===== config.mk =====
export PLATFORM = asap7
export DESIGN_NAME = clint_bus_ctrl
export DESIGN_NICKNAME = d
export VERILOG_FILES = /design/src/rtl/clint_pkg.sv /design/src/rtl/clint_rr_arb2.sv /design/src/rtl/clint_bus_ctrl.sv
export SDC_FILE = /design/constraint.sdc
export NUM_CORES = 1
export LEC_CHECK = 0
export ABC_AREA = 1
export BUFFER_PORTS_ARGS = -buffer_cell BUFx2_ASAP7_75t_R
export CAP_MARGIN = 20
export CORE_MARGIN = 1
export CORE_UTILIZATION = 51
export CORNER = TC
export CTS_CLUSTER_DIAMETER = 20
export DETAILED_ROUTE_END_ITERATION = 16
export GPL_TIMING_DRIVEN = 0
export PLACE_DENSITY = 0.83
export REMOVE_ABC_BUFFERS = 1
export SYNTH_ARGS = -nofsm -noshare
export SYNTH_HDL_FRONTEND = slang
export SYNTH_HIERARCHICAL = 1
export SYNTH_MINIMUM_KEEP_SIZE = 0
export SYNTH_SLANG_ARGS = --single-unit

===== constraint.sdc =====
# times in ps, capacitances in fF
create_clock -name clk -period 480 [get_ports clk]
set_input_delay 120 -clock clk [delete_from_list [all_inputs] [get_ports clk]]
set_output_delay 120 -clock clk [all_outputs]
set_load 10 [all_outputs]

===== src/rtl/clint_pkg.sv =====
// Shared definitions for the CLINT bus front-end.
// Holds the default register addresses, the controller state encoding and
// the byte-strobe to bit-mask helper used by the read-modify-write path.
package clint_pkg;

    // Default byte addresses of the timer registers.
    localparam logic [63:0] CLINT_ADDR_MTIME    = 64'h0000_0000_0200_BFF8;
    localparam logic [63:0] CLINT_ADDR_MTIMECMP = 64'h0000_0000_0200_4000;

    localparam logic [7:0] STRB_FULL = 8'hFF;

    typedef enum logic [1:0] {
        StIdle,
        StRd,
        StWr,
        StRsp
    } state_e;

    // Expand each strobe bit into a full byte of mask bits.
    function automatic logic [63:0] strb_to_mask(input logic [7:0] strb);
        logic [63:0] mask;
        mask = '0;
        for (int i = 0; i < 8; i++) begin
            mask[i*8 +: 8] = {8{strb[i]}};
        end
        return mask;
    endfunction

endpackage


===== src/rtl/clint_rr_arb2.sv =====
// Two-way round-robin arbiter.
// Ports:
//   clk, rst_n   clock and asynchronous active-low reset
//   req_i[1:0]   request valids of port 1 / port 0
//   accept_i     the granted request was accepted this cycle
//   gnt_o[1:0]   one-hot grant
// On a tie the port that was not served last wins. rr_last resets to 1 so
// port 0 wins the first tie.
module clint_rr_arb2 (
    input  logic       clk,
    input  logic       rst_n,
    input  logic [1:0] req_i,
    input  logic       accept_i,
    output logic [1:0] gnt_o
);

    logic rr_last_q;
    logic rr_last_d;

    always_ff @(posedge clk or negedge rst_n) begin
        if (!rst_n) begin
            rr_last_q <= 1'b1;
        end else begin
            rr_last_q <= rr_last_d;
        end
    end

    always_comb begin
        gnt_o = 2'b00;
        if (req_i == 2'b11) begin
            gnt_o = rr_last_q ? 2'b01 : 2'b10;
        end else if (req_i[0]) begin
            gnt_o = 2'b01;
        end else if (req_i[1]) begin
            gnt_o = 2'b10;
        end else begin
            // Idle: point at the port that would win the next tie.
            gnt_o = rr_last_q ? 2'b01 : 2'b10;
        end
    end

    always_comb begin
        rr_last_d = rr_last_q;
        if (accept_i) begin
            rr_last_d = gnt_o[1];
        end
    end

endmodule


===== src/rtl/clint_bus_ctrl.sv =====
// Bus front-end for the CLINT timer register block.
// Arbitrates the MEM-stage port (0) and the debug/host port (1) onto the
// timer's single register port, decodes and checks each access, and turns
// byte-strobed stores into a read-modify-write.
// Ports:
//   clk, rst_n                      clock, asynchronous active-low reset
//   i_reqN_* / o_reqN_ready         request channel of port N (valid/ready)
//   o_rspN_* / i_rspN_ready         response channel of port N (valid/ready)
//   o_tmr_wen/addr/wdata            timer register write/address/data
//   i_tmr_rdata                     timer read data, combinational from addr
module clint_bus_ctrl
    import clint_pkg::*;
#(
    parameter logic [63:0] ADDR_MTIME    = CLINT_ADDR_MTIME,
    parameter logic [63:0] ADDR_MTIMECMP = CLINT_ADDR_MTIMECMP
) (
    input  logic        clk,
    input  logic        rst_n,

    input  logic        i_req0_valid,
    output logic        o_req0_ready,
    input  logic [63:0] i_req0_addr,
    input  logic        i_req0_wen,
    input  logic [63:0] i_req0_wdata,
    input  logic [7:0]  i_req0_wstrb,
    output logic        o_rsp0_valid,
    input  logic        i_rsp0_ready,
    output logic [63:0] o_rsp0_rdata,
    output logic        o_rsp0_err,

    input  logic        i_req1_valid,
    output logic        o_req1_ready,
    input  logic [63:0] i_req1_addr,
    input  logic        i_req1_wen,
    input  logic [63:0] i_req1_wdata,
    input  logic [7:0]  i_req1_wstrb,
    output logic        o_rsp1_valid,
    input  logic        i_rsp1_ready,
    output logic [63:0] o_rsp1_rdata,
    output logic        o_rsp1_err,

    output logic        o_tmr_wen,
    output logic [63:0] o_tmr_addr,
    output logic [63:0] o_tmr_wdata,
    input  logic [63:0] i_tmr_rdata
);

    state_e      state_q, state_d;
    logic [63:0] addr_q,  addr_d;
    logic        wen_q,   wen_d;
    logic [63:0] wdata_q, wdata_d;
    logic [7:0]  wstrb_q, wstrb_d;
    logic        port_q,  port_d;
    logic [63:0] data_q,  data_d;
    logic        err_q,   err_d;

    logic [1:0]  gnt;
    logic        accept;
    logic        sel_port;
    logic [63:0] sel_addr;
    logic        sel_wen;
    logic [63:0] sel_wdata;
    logic [7:0]  sel_wstrb;
    logic        sel_dec_err;
    logic        rsp_ready_sel;
    logic [63:0] wr_mask;
    logic [63:0] wr_merged;
    logic [63:0] rsp_rdata;

    // ------------------------------------------------------------------
    // Arbitration and request selection
    // ------------------------------------------------------------------
    clint_rr_arb2 u_arb (
        .clk      (clk),
        .rst_n    (rst_n),
        .req_i    ({i_req1_valid, i_req0_valid}),
        .accept_i (accept),
        .gnt_o    (gnt)
    );

    assign o_req0_ready = (state_q == StIdle) && gnt[0];
    assign o_req1_ready = (state_q == StIdle) && gnt[1];
    assign accept       = (i_req0_valid && o_req0_ready) || (i_req1_valid && o_req1_ready);

    assign sel_port  = gnt[1];
    assign sel_addr  = sel_port ? i_req1_addr  : i_req0_addr;
    assign sel_wen   = sel_port ? i_req1_wen   : i_req0_wen;
    assign sel_wdata = sel_port ? i_req1_wdata : i_req0_wdata;
    assign sel_wstrb = sel_port ? i_req1_wstrb : i_req0_wstrb;

    assign sel_dec_err = ((sel_addr != ADDR_MTIME) && (sel_addr != ADDR_MTIMECMP)) ||
                         (sel_addr[2:0] != 3'b000);

    assign rsp_ready_sel = port_q ? i_rsp1_ready : i_rsp0_ready;

    // Full writes leave data_q at zero, so the merge degenerates to wdata.
    assign wr_mask   = strb_to_mask(wstrb_q);
    assign wr_merged = (data_q & ~wr_mask) | (wdata_q & wr_mask);

    // ------------------------------------------------------------------
    // State register
    // ------------------------------------------------------------------
    always_ff @(posedge clk or negedge rst_n) begin
        if (!rst_n) begin
            state_q <= StIdle;
            addr_q  <= '0;
            wen_q   <= 1'b0;
            wdata_q <= '0;
            wstrb_q <= '0;
            port_q  <= 1'b0;
            data_q  <= '0;
            err_q   <= 1'b0;
        end else begin
            state_q <= state_d;
            addr_q  <= addr_d;
            wen_q   <= wen_d;
            wdata_q <= wdata_d;
            wstrb_q <= wstrb_d;
            port_q  <= port_d;
            data_q  <= data_d;
            err_q   <= err_d;
        end
    end

    // ------------------------------------------------------------------
    // Next-state logic
    // ------------------------------------------------------------------
    always_comb begin
        state_d = state_q;
        addr_d  = addr_q;
        wen_d   = wen_q;
        wdata_d = wdata_q;
        wstrb_d = wstrb_q;
        port_d  = port_q;
        data_d  = data_q;
        err_d   = err_q;

        unique case (state_q)
            StIdle: begin
                if (accept) begin
                    addr_d  = sel_addr;
                    wen_d   = sel_wen;
                    wdata_d = sel_wdata;
                    wstrb_d = sel_wstrb;
                    port_d  = sel_port;
                    data_d  = '0;
                    err_d   = sel_dec_err;
                    if (sel_dec_err) begin
                        state_d = StRsp;
                    end else if (!sel_wen) begin
                        state_d = StRd;
                    end else if (sel_wstrb == 8'h00) begin
                        // Empty store: acknowledge without touching the timer.
                        state_d = StRsp;
                    end else if (sel_wstrb == STRB_FULL) begin
                        state_d = StWr;
                    end else begin
                        state_d = StRd;
                    end
                end
            end
            StRd: begin
                data_d  = i_tmr_rdata;
                state_d = wen_q ? StWr : StRsp;
            end
            StWr: begin
                state_d = StRsp;
            end
            StRsp: begin
                if (rsp_ready_sel) begin
                    state_d = StIdle;
                end
            end
            default: begin
                state_d = StIdle;
            end
        endcase
    end

    // ------------------------------------------------------------------
    // Outputs
    // ------------------------------------------------------------------
    always_comb begin
        o_tmr_wen    = 1'b0;
        o_tmr_addr   = '0;
        o_tmr_wdata  = '0;
        o_rsp0_valid = 1'b0;
        o_rsp1_valid = 1'b0;
        o_rsp0_rdata = '0;
        o_rsp1_rdata = '0;
        o_rsp0_err   = 1'b0;
        o_rsp1_err   = 1'b0;
        // Writes return zero read data; data_q then holds the RMW old value.
        rsp_rdata    = wen_q ? 64'h0 : data_q;

        unique case (state_q)
            StRd: begin
                o_tmr_addr = addr_q;
            end
            StWr: begin
                o_tmr_wen   = 1'b1;
                o_tmr_addr  = addr_q;
                o_tmr_wdata = wr_merged;
            end
            StRsp: begin
                if (port_q) begin
                    o_rsp1_valid = 1'b1;
                    o_rsp1_rdata = rsp_rdata;
                    o_rsp1_err   = err_q;
                end else begin
                    o_rsp0_valid = 1'b1;
                    o_rsp0_rdata = rsp_rdata;
                    o_rsp0_err   = err_q;
                end
            end
            default: begin
            end
        endcase
    end

endmodule


Yosys cells after proc, flatten, opt, wreduce, memory -nomap -nowiden
Cells that the tools add are included.
{"block": "op_classes", "eq_ne": 9, "n_mux": 35, "bitwise": 4, "reduce_logical": 15}
{"op": "64-bit 2-to-1 mux", "count": 10}
{"op": "64-bit bitwise AND", "count": 2}
{"op": "64-bit by 26-bit inequality test with 1-bit output (second input constant)", "count": 2}
{"op": "64-bit case mux with 2 select lines", "count": 1}
{"op": "64-bit inverter", "count": 1}
{"op": "64-bit bitwise OR", "count": 1}
{"op": "2-bit 2-to-1 mux", "count": 10}
{"op": "1-bit 2-to-1 mux", "count": 12}
{"op": "8-bit == test (second input constant)", "count": 1}
{"op": "8-bit zero test", "count": 1}
{"op": "8-bit 2-to-1 mux", "count": 1}
{"op": "2-bit case mux with 4 select lines", "count": 1}
{"op": "2-bit == test (second input constant)", "count": 3}
{"op": "2-bit AND reduction", "count": 3}
{"op": "1-bit logical AND", "count": 5}
{"op": "2-bit inequality test (second input constant)", "count": 2}
{"op": "3-bit nonzero test", "count": 1}
{"op": "2-bit by 1-bit == test with 1-bit output (second input constant)", "count": 1}
{"op": "2-bit zero test", "count": 1}
{"op": "1-bit logical OR", "count": 2}
{"op": "2-bit nonzero test", "count": 1}
{"op": "2-bit OR reduction", "count": 1}
{"block": "word_totals", "reg_bits": 206, "inputBits": 344, "out_inout_bits": 263, "wordCells": 72}

Longest topological paths before layout
Gate-level depths: netlist of run 1.
{"block": "depth", "ltp_word": 12, "depth_mapped": 16, "depth_no_buf": 15}

Hierarchy
Netlist of run 1, hierarchy kept.
{"mod": "clint_bus_ctrl", "n_inst": 1, "cells_each": 1633, "area_per_inst_um2": 200.315, "seq_area_each_um2": 77.711}
{"mod": "clint_rr_arb2", "n_inst": 1, "cells_each": 11, "area_per_inst_um2": 1.108, "seq_area_each_um2": 0.379}

Least setup slack after synthesis of run 1
No wires, ideal clock.
{"block": "synth_timing", "path_kind": "reg-to-output", "startpoint": "reg state_q[1]", "endpoint": "out o_rsp0_rdata[55]", "arrival_time_ps": 300.9, "setup_slack_ps": 59.1, "stages_incl_launch_ff": 6, "n_path_buf": 2, "cell_sequence": "DFFASRHQNx1 INVx1 AND3x1 BUFx2 BUFx2 AND3x1"}
{"block": "synth_between", "elab_chain_len": 2}
{"item": "start, declared", "line": "clint_bus_ctrl.sv:48", "text": "state_e state_q, state_d;"}
{"item": "start signal, assigned", "line": "clint_bus_ctrl.sv:105", "text": "state_q <= StIdle;"}
{"item": "start signal, assigned", "line": "clint_bus_ctrl.sv:114", "text": "state_q <= state_d;"}
{"item": "2-bit == test", "line": "clint_bus_ctrl.sv:196", "text": "unique case (state_q)"}
{"item": "64-bit 2-to-1 mux", "line": "clint_bus_ctrl.sv:196"}
{"item": "end, declared", "line": "clint_bus_ctrl.sv:28", "text": "output logic [63:0] o_rsp0_rdata,"}
Every way passes these cells.

Worst setup path in the final report of run 1
{"block": "layout_timing", "startpoint": "reg state_q[0]", "endpoint": "out o_rsp0_rdata[24]"}
Same word-level chain as after synthesis.

==> summary.txt, run 1 <==
Clock network
  • CTS root buffer: BUFx4_ASAP7_75t_R
  • Clock edge transition at the registers on the reported setup and hold paths: 16 ps
  • Number of sinks on the clock net: 206
  • CTS H-tree lvls: 1
  • Number of clock buffers inserted by TritonCTS: 26
  • Maximum number of buffers from clock root to sink: 3
  • Hold buffer count at cts: 0
  • Clock insertion delay at the later pin of the skew report: ~98 ps
  • Clock tree from TritonCTS: done

Yosys
  • Top-area cell type share of the netlist area: 38.8%
  • Most area-consuming cells after synthesis: DFFASRHQNx1_ASAP7_75t_R, AND2x2_ASAP7_75t_R, NOR2x1_ASAP7_75t_R
  • Yosys warning count: 33
  • Most instantiated cells after synthesis: INVx1_ASAP7_75t_R, DFFASRHQNx1_ASAP7_75t_R, AND2x2_ASAP7_75t_R
  • Register bit total from synthesis: 206
  • Post-synthesis instance area: between 200 and 250 um^2
  • Number of unique standard cell types used by synthesis: 29
  • Cell type with the highest aggregate area in the netlist: DFFASRHQNx1_ASAP7_75t_R
  • Top-count cell post-synth: INVx1_ASAP7_75t_R
  • Gate count of the mapped netlist: ~1,600
  • Share of synthesized flip-flops with an asynchronous set or reset: 100%
  • Sequential area share after synthesis: roughly two fifths
  • Mean post-synth cell area: 0.123 um^2
  • Most frequently used flop master after synthesis: DFFASRHQNx1_ASAP7_75t_R

Setup path
  • Worst setup path class: reg2out
  • Worst EP arrival: ~370 ps
  • Critical Path Fanout Max: 19
  • R2R cell count: 15
  • Element type at the critical path end: output pin
  • Critical Path Source Type: register
  • WP data required: between 300 and 400 ps

Layout
  • Number of nets at the end of the flow: approximately 2,800
  • Area growth syn-to-layout: 44.8%
  • Antenna Diode Count: 0
  • Fraction of final layout cells sized beyond drive strength 1: between 40% and 50%
  • Fill cell total of the finished layout: between 1,500 and 2,000

Timing
  • Post-route clock skew: 6.78 ps
  • Final cycle utilization of the critical path: 102%
  • Final count of hold timing violations: 0
  • Number of setup violations in the final report: 68
  • Post-route setup slack: -8.89 ps
  • Worst-margin pin slew: between 150 and 200 ps
  • Highest attainable clock frequency: a little over 2 GHz
  • Final count of pins violating max slew: 0
  • RSZ-0062 raised after global routing: yes
  • Remaining max-slew budget at the tightest pin: 45.9%
  • Time the final worst path needs with I/O delays and setup: about 500 ps

Die
  • Height of the die: ~22 um
  • Ports: slightly above 600
  • Core Region: 391 um^2
  • Die outline width: approximately 22 um
  • Number of placement rows: 73
  • Die footprint: about 480 um^2
  • Initial Utilization: between 50% and 60%

Min path
  • Type of the most critical hold path: in2async

Routing
  • DRT iter0 DRCs: around 430
  • Final routed wirelength across all metal layers: slightly below 7000 um
  • Remaining antenna violation count after routing: 0
  • 1st-pass router iterations: 4
  • Vias per Instance: about 7.3
  • Via count: 19,000
  • Remaining design rule violation count: 0
  • Routed len/inst: approximately 2.6 um

Status
  • Run status: finished with violations
  • Violations in the final reports: negative setup slack

Placement
  • Gp weighted congestion: just under 0.6
  • Setup Slack @ Placement: -154 ps
  • Half-perimeter wire length of the detailed placement result: about 4700 um
  • Number of I/O port buffers: 606

Global routing
  • Largest net degree at the start of global routing: 83
  • Wire length of the first global-routing pass: 9520 um
  • Overall global routing resource usage: 15.5%
  • Vias in the first global route: ~17,000
  • Total grt overflow: 0

Power and ir drop
  • Leakage dissipation: 262 nW
  • Peak ir drop on the vdd network: about 0.0053 V
  • Post-layout total power: between 4 and 5 mW
  • Power density cells: 17,100 nW/um^2

Flow run
  • Number of maximum-capacitance constraint violations: 0
-- logic make-up (layout without fill, tap and decap cells) --
logic type             after synthesis  after routing  share of synthesized area [%]
AO/OA/AOI/OAI                      390            390                           20.1
AND/OR/NAND/NOR                    696            696                           30.8
other                                2            206                         0.0434
flip-flops                         206            206                           38.8
buffers and inverters              350            965                           10.3
-- final cells by class --
type	count	area [um^2]	area share [%]
tap	146	4.26	1.46
multi-input combinational	1086	107	36.7
inverter	212	10.1	3.45
tie	206	9.01	3.09
sequential	206	78.1	26.8
clock inverter	2	0.146	0.0500
timing repair buffer	703	76.4	26.2
clock buffer	46	6.66	2.28
timing repair inverter	2	0.117	0.0400
-- registers in the layout, summed over array words and instances, names as in the netlist --
name / flops
addr_q: 64
data_q: 64
err_q: 1
port_q: 1
state_q: 2
u_arb/rr_last_q: 1
wdata_q: 64
wen_q: 1
wstrb_q: 8
-- placed cells by master (no fill, tap or decap), types with 41 or more instances in the layout --
master / instances
NOR2x1_ASAP7_75t_R: 130
TIEHIx1_ASAP7_75t_R: 206
AO32x1_ASAP7_75t_R: 64
AND2x2_ASAP7_75t_R: 187
NOR2x2_ASAP7_75t_R: 49
INVx1_ASAP7_75t_R: 206
OA211x2_ASAP7_75t_R: 64
NAND2x1_ASAP7_75t_R: 165
BUFx3_ASAP7_75t_R: 91
BUFx2_ASAP7_75t_R: 383
AOI21x1_ASAP7_75t_R: 41
AND3x1_ASAP7_75t_R: 119
AO21x1_ASAP7_75t_R: 175
BUFx6f_ASAP7_75t_R: 157
DFFASRHQNx1_ASAP7_75t_R: 206
-- power breakdown --
part           total, mW  switching, mW  internal (mW)
combinational       3.49           2.03           1.46
clock              0.442          0.185          0.257
sequential          1.05          0.222          0.831
-- repair_timing --
action	in CTS	in global routing
setup buffers	22	14
gates resized for setup	453	235
pin swaps	3	9
cloned	11	12
setup endpoints to repair	384	266
-- worst paths after layout --
path                                     to            start  slack (ps)
max                        o_rsp0_rdata[24]       state_q[0]          -9
min                             wdata_q[39]            rst_n          26
max reg2reg                      state_q[1]  u_arb/rr_last_q           6
min reg2reg                      addr_q[38]       addr_q[38]          75
max in group asynchronous   u_arb/rr_last_q            rst_n         321
min in group clk                 data_q[54]  i_tmr_rdata[54]          46
-- critical path, stage by stage, from the launching register on --
cell and delay [ps]:
DFFASRHQNx1_ASAP7_75t_R 74, INVx4_ASAP7_75t_R 21, BUFx3_ASAP7_75t_R 22, AND3x4_ASAP7_75t_R 29
BUFx12f_ASAP7_75t_R 18, BUFx12f_ASAP7_75t_R 20, BUFx12f_ASAP7_75t_R 22, AND3x1_ASAP7_75t_R 29
BUFx6f_ASAP7_75t_R 26
-- per-stage QoR --
stage	hold slack (ps)	util [%]	TNS [ps]	cell area (um^2)	cells
floorplan	71.1	-	-302678	199	1710
detailed placement	73.5	65.9	-24776	258	2507
finish	26.1	74.7	-248	292	2609
CTS	27.1	72.0	-788	281	2587
global placement	72.2	63.3	-406524	247	2462
global route	22.6	74.7	-1591	292	2609
-- metal layers --
metal / track usage (%) / vias up / wire [um]
M1: - / 6726 / -
M2: 33.2 / 9902 / 1940
M3: 31.2 / 2008 / 3270
M4: 7.79 / 368 / 1240
M5: 3.93 / 4 / 309
M6: 0 / 2 / 0
M7: 0 / - / 1
Note: power is estimated with default switching activity, not from simulation.
==> run 2, diff against run 1 <==
CORE_UTILIZATION = 55   (was 51)
PLACE_DENSITY = 0.88   (was 0.83)
clock period = 615 ps   (was 480 ps; I/O delays follow)
==> run 2 against run 1 <==
The run now ends clean; non-clock buffer count down 53; count of clock-buffer cells in the layout decreased by 6; utilization decreased by 1.3 points; combinational power decreased by 36%; critical endpoint is now o_tmr_addr[35].
==> summary.txt, run 2 (synthesis results as in run 1) <==
Status
  • Run status: completed

Routing
  • DRT iter0 DRCs: 463 (+8.9%)
  • 1st-pass router iterations: 5 (+1)
  • Via count: 18,000 (-5.2%)
  • Remaining design rule violation count: 0 (unchanged)
  • Remaining antenna violation count after routing: 0 (unchanged)
  • Final routed wirelength across all metal layers: 5940 um (-12%)
  • Vias per Instance: 7.08 (-2.8%)
  • Routed len/inst: 2.33 um (-9.9%)

Clock network
  • CTS H-tree lvls: 1 (unchanged)
  • Number of clock buffers inserted by TritonCTS: 24 (-7.7%)
  • Clock tree from TritonCTS: done
  • Hold buffer count at cts: 0 (unchanged)
  • Clock insertion delay at the later pin of the skew report: 98 ps (about the same)
  • Maximum number of buffers from clock root to sink: 3 (unchanged)
  • Number of sinks on the clock net: 206 (unchanged)
  • Clock edge transition at the registers on the reported setup and hold paths: 16 ps (about the same)
  • CTS root buffer: BUFx4_ASAP7_75t_R

Timing
  • Worst-margin pin slew: 167 ps (-5.64 ps)
  • Final cycle utilization of the critical path: between 90% and 100%
  • Setup TNS after final layout: 0 ps (+248 ps)
  • Remaining max-slew budget at the tightest pin: 47.7% (+1.8 points)
  • RSZ-0062 raised after global routing: no
  • Number of setup violations in the final report: 0 (-100%)
  • Time the final worst path needs with I/O delays and setup: slightly below 600 ps
  • Final count of pins violating max slew: 0 (unchanged)
  • Final count of hold timing violations: 0 (unchanged)
  • Post-route clock skew: 9.35 ps (+2.57 ps)
  • Highest attainable clock frequency: 1.69 GHz

Setup path
  • Critical path's top delay family: buffers and inverters
  • Critical Path Source Type: register
  • Element type at the critical path end: output pin
  • Worst setup path class: reg2out
  • Critical Path Fanout Max: 41 (+22)
  • Slowest Stage Delay on Critical Path: 72 ps (-2 ps)
  • Worst EP arrival: 438 ps (+69 ps)
  • Crit. Startpoint: state_q[0]
  • Library cell contributing the largest single delay on the critical path: DFFASRHQNx1_ASAP7_75t_R
  • WP data required: 461 ps (+101 ps)
  • Reg2Reg Launch Point: u_arb/rr_last_q
  • Cells along the critical path: INVx4 -> BUFx16f -> NOR2x2 -> NOR2x2 -> BUFx6f -> BUFx10 -> BUFx10 -> NOR2x1 -> BUFx2
  • Total buffers and inverters traversed by the critical path: 6 (unchanged)

Layout
  • Commonest cells after routing, fill and taps aside: BUFx2_ASAP7_75t_R, INVx1_ASAP7_75t_R, DFFASRHQNx1_ASAP7_75t_R, TIEHIx1_ASAP7_75t_R, AND2x2_ASAP7_75t_R
  • Cell area after layout: 265 um^2 (-9.3%)
  • Most common cell after layout, fill and taps aside: BUFx2_ASAP7_75t_R
  • Number of nets at the end of the flow: 2,730 (-2.0%)
  • Top flop regs: addr_q: 64 flops, data_q: 64 flops, wdata_q: 64 flops
  • Area growth syn-to-layout: 31.3%
  • Fraction of final layout cells sized beyond drive strength 1: 40.7% (-3.9 points)
  • Antenna Diode Count: 0 (unchanged)

Placement
  • Gp weighted congestion: 0.618 (+3.9%)
  • Post-DP Area: 257 um^2 (-0.19%)
  • Half-perimeter wire length of the detailed placement result: 4720 um (-0.45%)
  • Number of I/O port buffers: 606 (unchanged)

Power and ir drop
  • Switching share of total power: 51.5% (+2.5 points)
  • Power density cells: 12,800 nW/um^2 (-25%)
  • Internal power component: 1.64 mW (-36%)
  • Share of power burned in the clock network: 10.1% (+1.2 points)
  • Logic pwr share: 66.0% (-4.0 points)
  • Power share of the sequential group: 23.9% (+2.8 points)
  • Peak ir drop on the vdd network: 0.00337 V (-36%)
  • Leakage dissipation: 204 nW (-22%)
  • Total net switching power: 1.74 mW (-29%)

Die
  • Initial Utilization: 55.9% (+4.3 points)
  • Die footprint: 447 um^2 (-6.6%)
  • Ports: 607 (unchanged)
  • Core Region: 360 um^2 (-7.8%)
  • Number of placement rows: 70 (-4.1%)
  • Die outline width: 21.1 um (-3.4%)
  • Height of the die: 21.1 um (-3.4%)

Flow run
  • Number of maximum-capacitance constraint violations: 0 (unchanged)

Global routing
  • Wire length of the first global-routing pass: 9020 um (-5.2%)
  • Vias in the first global route: 16,700 (-3.4%)
  • Largest net degree at the start of global routing: 77 (-7.2%)
  • Total grt overflow: 0 (unchanged)
  • Overall global routing resource usage: 15.5% (+0.065 points)

Min path
  • Type of the most critical hold path: in2async
-- run 2: cell types whose count changed in the layout (fill, tap and decap cells not counted), moves of 12 or more --
cell                 before  now
AND3x1_ASAP7_75t_R      119  131
NOR2x1_ASAP7_75t_R      130  177
NOR2x2_ASAP7_75t_R       49    2
BUFx10_ASAP7_75t_R        8   25
BUFx6f_ASAP7_75t_R      157    8
AND3x4_ASAP7_75t_R       14    2
BUFx2_ASAP7_75t_R       383  610
BUFx3_ASAP7_75t_R        91    4
BUFx12f_ASAP7_75t_R      32    1
BUFx4f_ASAP7_75t_R       29    0
-- run 2: path summary, 6_finish.rpt --
path                                         to  slack (ps)  cells after the start
worst max-delay path             o_tmr_addr[35]          23                      9
min in group clk                     addr_q[23]          73                      2
worst max register to register       state_q[1]          68                     14
worst min register to register       addr_q[23]          73                      2
max in group asynchronous       u_arb/rr_last_q         398                      2
worst min-delay path                 addr_q[41]          62                      1
-- run 2: final cells by class --
type                    instances  area, um^2
repair buffers                650        54.4
tie cells                     206        9.01
fillers                      1808        95.8
flip-flops and latches        206        78.1
inverters                     212        9.48
well taps                     140        4.08
clock buffers                  40        6.36
multi-input cells            1086         103
clock inverters                 4       0.321
-- run 2: metrics by stage --
step,std cells,utilization (%),hold WS (ps),setup slack (ps),total power [mW]
2_1_floorplan,1710,-,71.1,-1112,2.55
3_3_place_gp,2456,68.6,72.4,-1393,2.97
3_5_place_dp,2496,71.4,73.0,-5.65,3.02
4_1_cts,2544,73.3,67.0,6.19,3.36
5_1_grt,2544,73.4,59.3,8.52,3.47
6_report,2544,73.4,62.3,23.3,3.37
-- run 2: power by group through the flow --
| stage | Combinational [mW] | Clock, mW | Sequential, mW |
|---|---|---|---|
| 2_1_floorplan | 1.72 | 0 | 0.827 |
| 3_3_place_gp | 2.12 | 0 | 0.856 |
| 3_5_place_dp | 2.20 | 0 | 0.817 |
| 4_1_cts | 2.22 | 0.343 | 0.803 |
| 5_1_grt | 2.29 | 0.357 | 0.815 |
| 6_report | 2.23 | 0.342 | 0.805 |
-- run 2: metal layers --
metal | up-vias | GRT usage (%) | routed length, um
M3 | 1813 | 30.1 | 2740
M2 | 9260 | 33.4 | 1750
M5 | 2 | 5.10 | 328
M4 | 327 | 8.12 | 1120
M7 | - | 0 | 0
M1 | 6610 | - | -
M6 | 0 | 0 | 0
-- run 2: timing repair --
| item | 4_1_cts | 5_1_grt |
|---|---|---|
| pin swaps | 1 | 0 |
| resized for setup | 5 | 3 |
| setup endpoints to repair | 193 | 46 |
| setup buffers | 4 | 0 |
==> run 3, diff against run 2 <==
BUFFER_PORTS_ARGS = -buffer_cell BUFx3_ASAP7_75t_R   (was -buffer_cell BUFx2_ASAP7_75t_R)
==> run 3 against run 2 <==
Register-to-register slack got worse by 2 ps; non-clock buffer count grew 6; global-route usage is 0.45 points higher; setup slack better by 2.7 ps; critical path type unchanged; critical endpoint is now o_tmr_addr[31]; largest cell class unchanged.
==> summary.txt, run 3 (synthesis results as in run 1) <==
Setup path
  • Minimum setup slack among reg-to-reg paths: 66 ps (-2 ps)
  • Worst EP arrival: 435 ps (-3 ps)
  • Most Frequent Cell on Critical Path: BUFx10_ASAP7_75t_R
  • Critical Path Fanout Max: 18 (-56%)
  • Slowest Stage Delay on Critical Path: 65 ps (-7 ps)
  • Total buffers and inverters traversed by the critical path: 8 (+2)
  • Library cell contributing the largest single delay on the critical path: DFFASRHQNx1_ASAP7_75t_R
  • Critical Path Source Type: register
  • Critical path's top delay family: buffers and inverters
  • Worst setup path class: reg2out
  • Cells along the critical path: BUFx6f -> BUFx10 -> INVx2 -> NOR2x1 -> NOR2x1 -> BUFx10 -> BUFx10 -> BUFx10 -> BUFx6f -> NOR2x1 -> BUFx3
  • WP data required: 461 ps (about the same)
  • Element type at the critical path end: output pin

Power and ir drop
  • Power density cells: 12,700 nW/um^2 (-0.57%)
  • Post-layout total power: 3.47 mW (+2.9%)
  • Peak ir drop on the vdd network: 0.00410 V (+22%)
  • Leakage dissipation: 230 nW (+13%)

Die
  • Height of the die: 21.1 um (unchanged)
  • Ports: 607 (unchanged)
  • Core Region: 360 um^2 (unchanged)
  • Number of placement rows: 70 (unchanged)
  • Die outline width: 21.1 um (unchanged)
  • Die footprint: 447 um^2 (unchanged)
  • Initial Utilization: 55.9% (unchanged)

Min path
  • Type of the most critical hold path: in2async

Flow run
  • Number of maximum-capacitance constraint violations: 0 (unchanged)

Layout
  • Antenna Diode Count: 0 (unchanged)
  • Fraction of final layout cells sized beyond drive strength 1: 40.9% (+0.17 points)
  • Most common cell after layout, fill and taps aside: BUFx3_ASAP7_75t_R
  • Commonest cells after routing, fill and taps aside: BUFx3_ASAP7_75t_R, INVx1_ASAP7_75t_R, DFFASRHQNx1_ASAP7_75t_R, TIEHIx1_ASAP7_75t_R, AND2x2_ASAP7_75t_R
  • Top flop regs: addr_q: 64 flops, data_q: 64 flops, wdata_q: 64 flops
  • Area growth syn-to-layout: 36.0%
  • Number of nets at the end of the flow: 2,738 (+0.29%)
  • Final core utilization: 76.0% (+2.6 points)

Timing
  • Remaining max-slew budget at the tightest pin: 49.6% (+2.0 points)
  • Worst-margin pin slew: 161 ps (-6.28 ps)
  • Final cycle utilization of the critical path: 95.8% (-0.45 points)
  • Final count of pins violating max slew: 0 (unchanged)
  • Post-route setup slack: 26.1 ps (+2.75 ps)
  • Setup TNS after final layout: 0 ps (unchanged)
  • Final count of hold timing violations: 0 (unchanged)
  • Number of setup violations in the final report: 0 (unchanged)
  • RSZ-0062 raised after global routing: no
  • Time the final worst path needs with I/O delays and setup: 589 ps (-2.75 ps)
  • Highest attainable clock frequency: 1.70 GHz (+0.47%)
  • Post-route clock skew: 6.19 ps (-3.16 ps)

Placement
  • Setup Slack @ Placement: -7.62 ps (-1.97 ps)
  • Gp weighted congestion: 0.620 (+0.44%)
  • Number of I/O port buffers: 606 (unchanged)
  • Half-perimeter wire length of the detailed placement result: 4800 um (+1.9%)

Global routing
  • Wire length of the first global-routing pass: 9200 um (+2.0%)
  • Vias in the first global route: 16,700 (+0.042%)
  • Overall global routing resource usage: 16.0% (+0.45 points)
  • Largest net degree at the start of global routing: 84 (+9.1%)
  • Total grt overflow: 0 (unchanged)

Clock network
  • CTS H-tree lvls: 1 (unchanged)
  • Clock edge transition at the registers on the reported setup and hold paths: 16 ps (about the same)
  • Clock insertion delay at the later pin of the skew report: 95 ps (-4 ps)
  • CTS root buffer: BUFx4_ASAP7_75t_R
  • Maximum number of buffers from clock root to sink: 3 (unchanged)
  • Hold buffer count at cts: 0 (unchanged)
  • Clock tree from TritonCTS: done
  • Number of clock buffers inserted by TritonCTS: 25 (+4.2%)
  • Number of sinks on the clock net: 206 (unchanged)

Status
  • Run status: completed

Routing
  • Routed len/inst: 2.39 um (+2.6%)
  • Via count: 17,900 (-0.37%)
  • Remaining antenna violation count after routing: 0 (unchanged)
  • 1st-pass router iterations: 4 (-1)
  • Final routed wirelength across all metal layers: 6100 um (+2.8%)
  • Remaining design rule violation count: 0 (unchanged)
  • DRT iter0 DRCs: 446 (-3.7%)
  • Vias per Instance: 7.03 (-0.65%)
[run 3: cell count changes in the layout (fill, tap and decap cells not counted), moves of 2 or more]
cell / change
AND3x2_ASAP7_75t_R: +2
AND3x4_ASAP7_75t_R: -2
BUFx10_ASAP7_75t_R: -5
BUFx2_ASAP7_75t_R: -601
BUFx3_ASAP7_75t_R: +606
BUFx4f_ASAP7_75t_R: +2
BUFx6f_ASAP7_75t_R: +5
BUFx8_ASAP7_75t_R: +2
INVx2_ASAP7_75t_R: +2
INVx3_ASAP7_75t_R: -3
[run 3: layer usage]
| metal | track usage (%) | wire length [um] | up-vias |
|---|---|---|---|
| M4 | 8.70 | 1090 | 319 |
| M7 | 0 | 0 | - |
| M2 | 33.6 | 1810 | 9310 |
| M5 | 5.12 | 339 | 2 |
| M3 | 31.5 | 2870 | 1689 |
| M1 | - | - | 6625 |
| M6 | 0 | 3 | 0 |
[run 3: final timing paths]
path	from	cells past startpoint	endpoint
max	state_q[1]	11	o_tmr_addr[31]
min in group clk	addr_q[23]	2	addr_q[23]
min	rst_n	1	addr_q[6]
max in group asynchronous	rst_n	2	u_arb/rr_last_q
max reg2reg	u_arb/rr_last_q	14	state_q[1]
min reg2reg	addr_q[23]	2	addr_q[23]
[run 3: report_power, final]
group	switching [mW]	total (mW)	internal (mW)	leakage, nW
clock network	0.143	0.336	0.193	8.55
logic	1.45	2.33	0.880	186
registers	0.158	0.806	0.648	35.3
total	1.75	3.47	1.72	230
[run 3: what timing repair did]
action / 4_1_cts / 5_1_grt
setup endpoints to repair: 200 / 12
pin swaps: 0 / 1
setup buffers: 3 / 4
gates resized for setup: 6 / 2
hold endpoints to repair: 0 / 0
gates cloned: 1 / 0
[run 3: cell type report]
type | instances | area [um^2]
Fill cell | 1888 | 86.4
Timing Repair inverter | 1 | 0.0583
Clock inverter | 1 | 0.350
Multi-Input combinational cell | 1086 | 103
Tap cell | 140 | 4.08
Tie cell | 206 | 9.01
Sequential cell | 206 | 78.1
Inverter | 212 | 9.49
Timing Repair Buffer | 656 | 63.9
Clock buffer | 43 | 6.39
[run 3: through the flow]
| step | hold slack, ps | instances | instance area (um^2) |
|---|---|---|---|
| after CTS | 60.5 | 2547 | 273 |
| after detailed placement | 73.7 | 2499 | 266 |
| final | 61.2 | 2551 | 274 |
| after global routing | 54.6 | 2551 | 274 |
| after floorplan | 71.1 | 1710 | 199 |
| after global placement | 72.7 | 2456 | 256 |
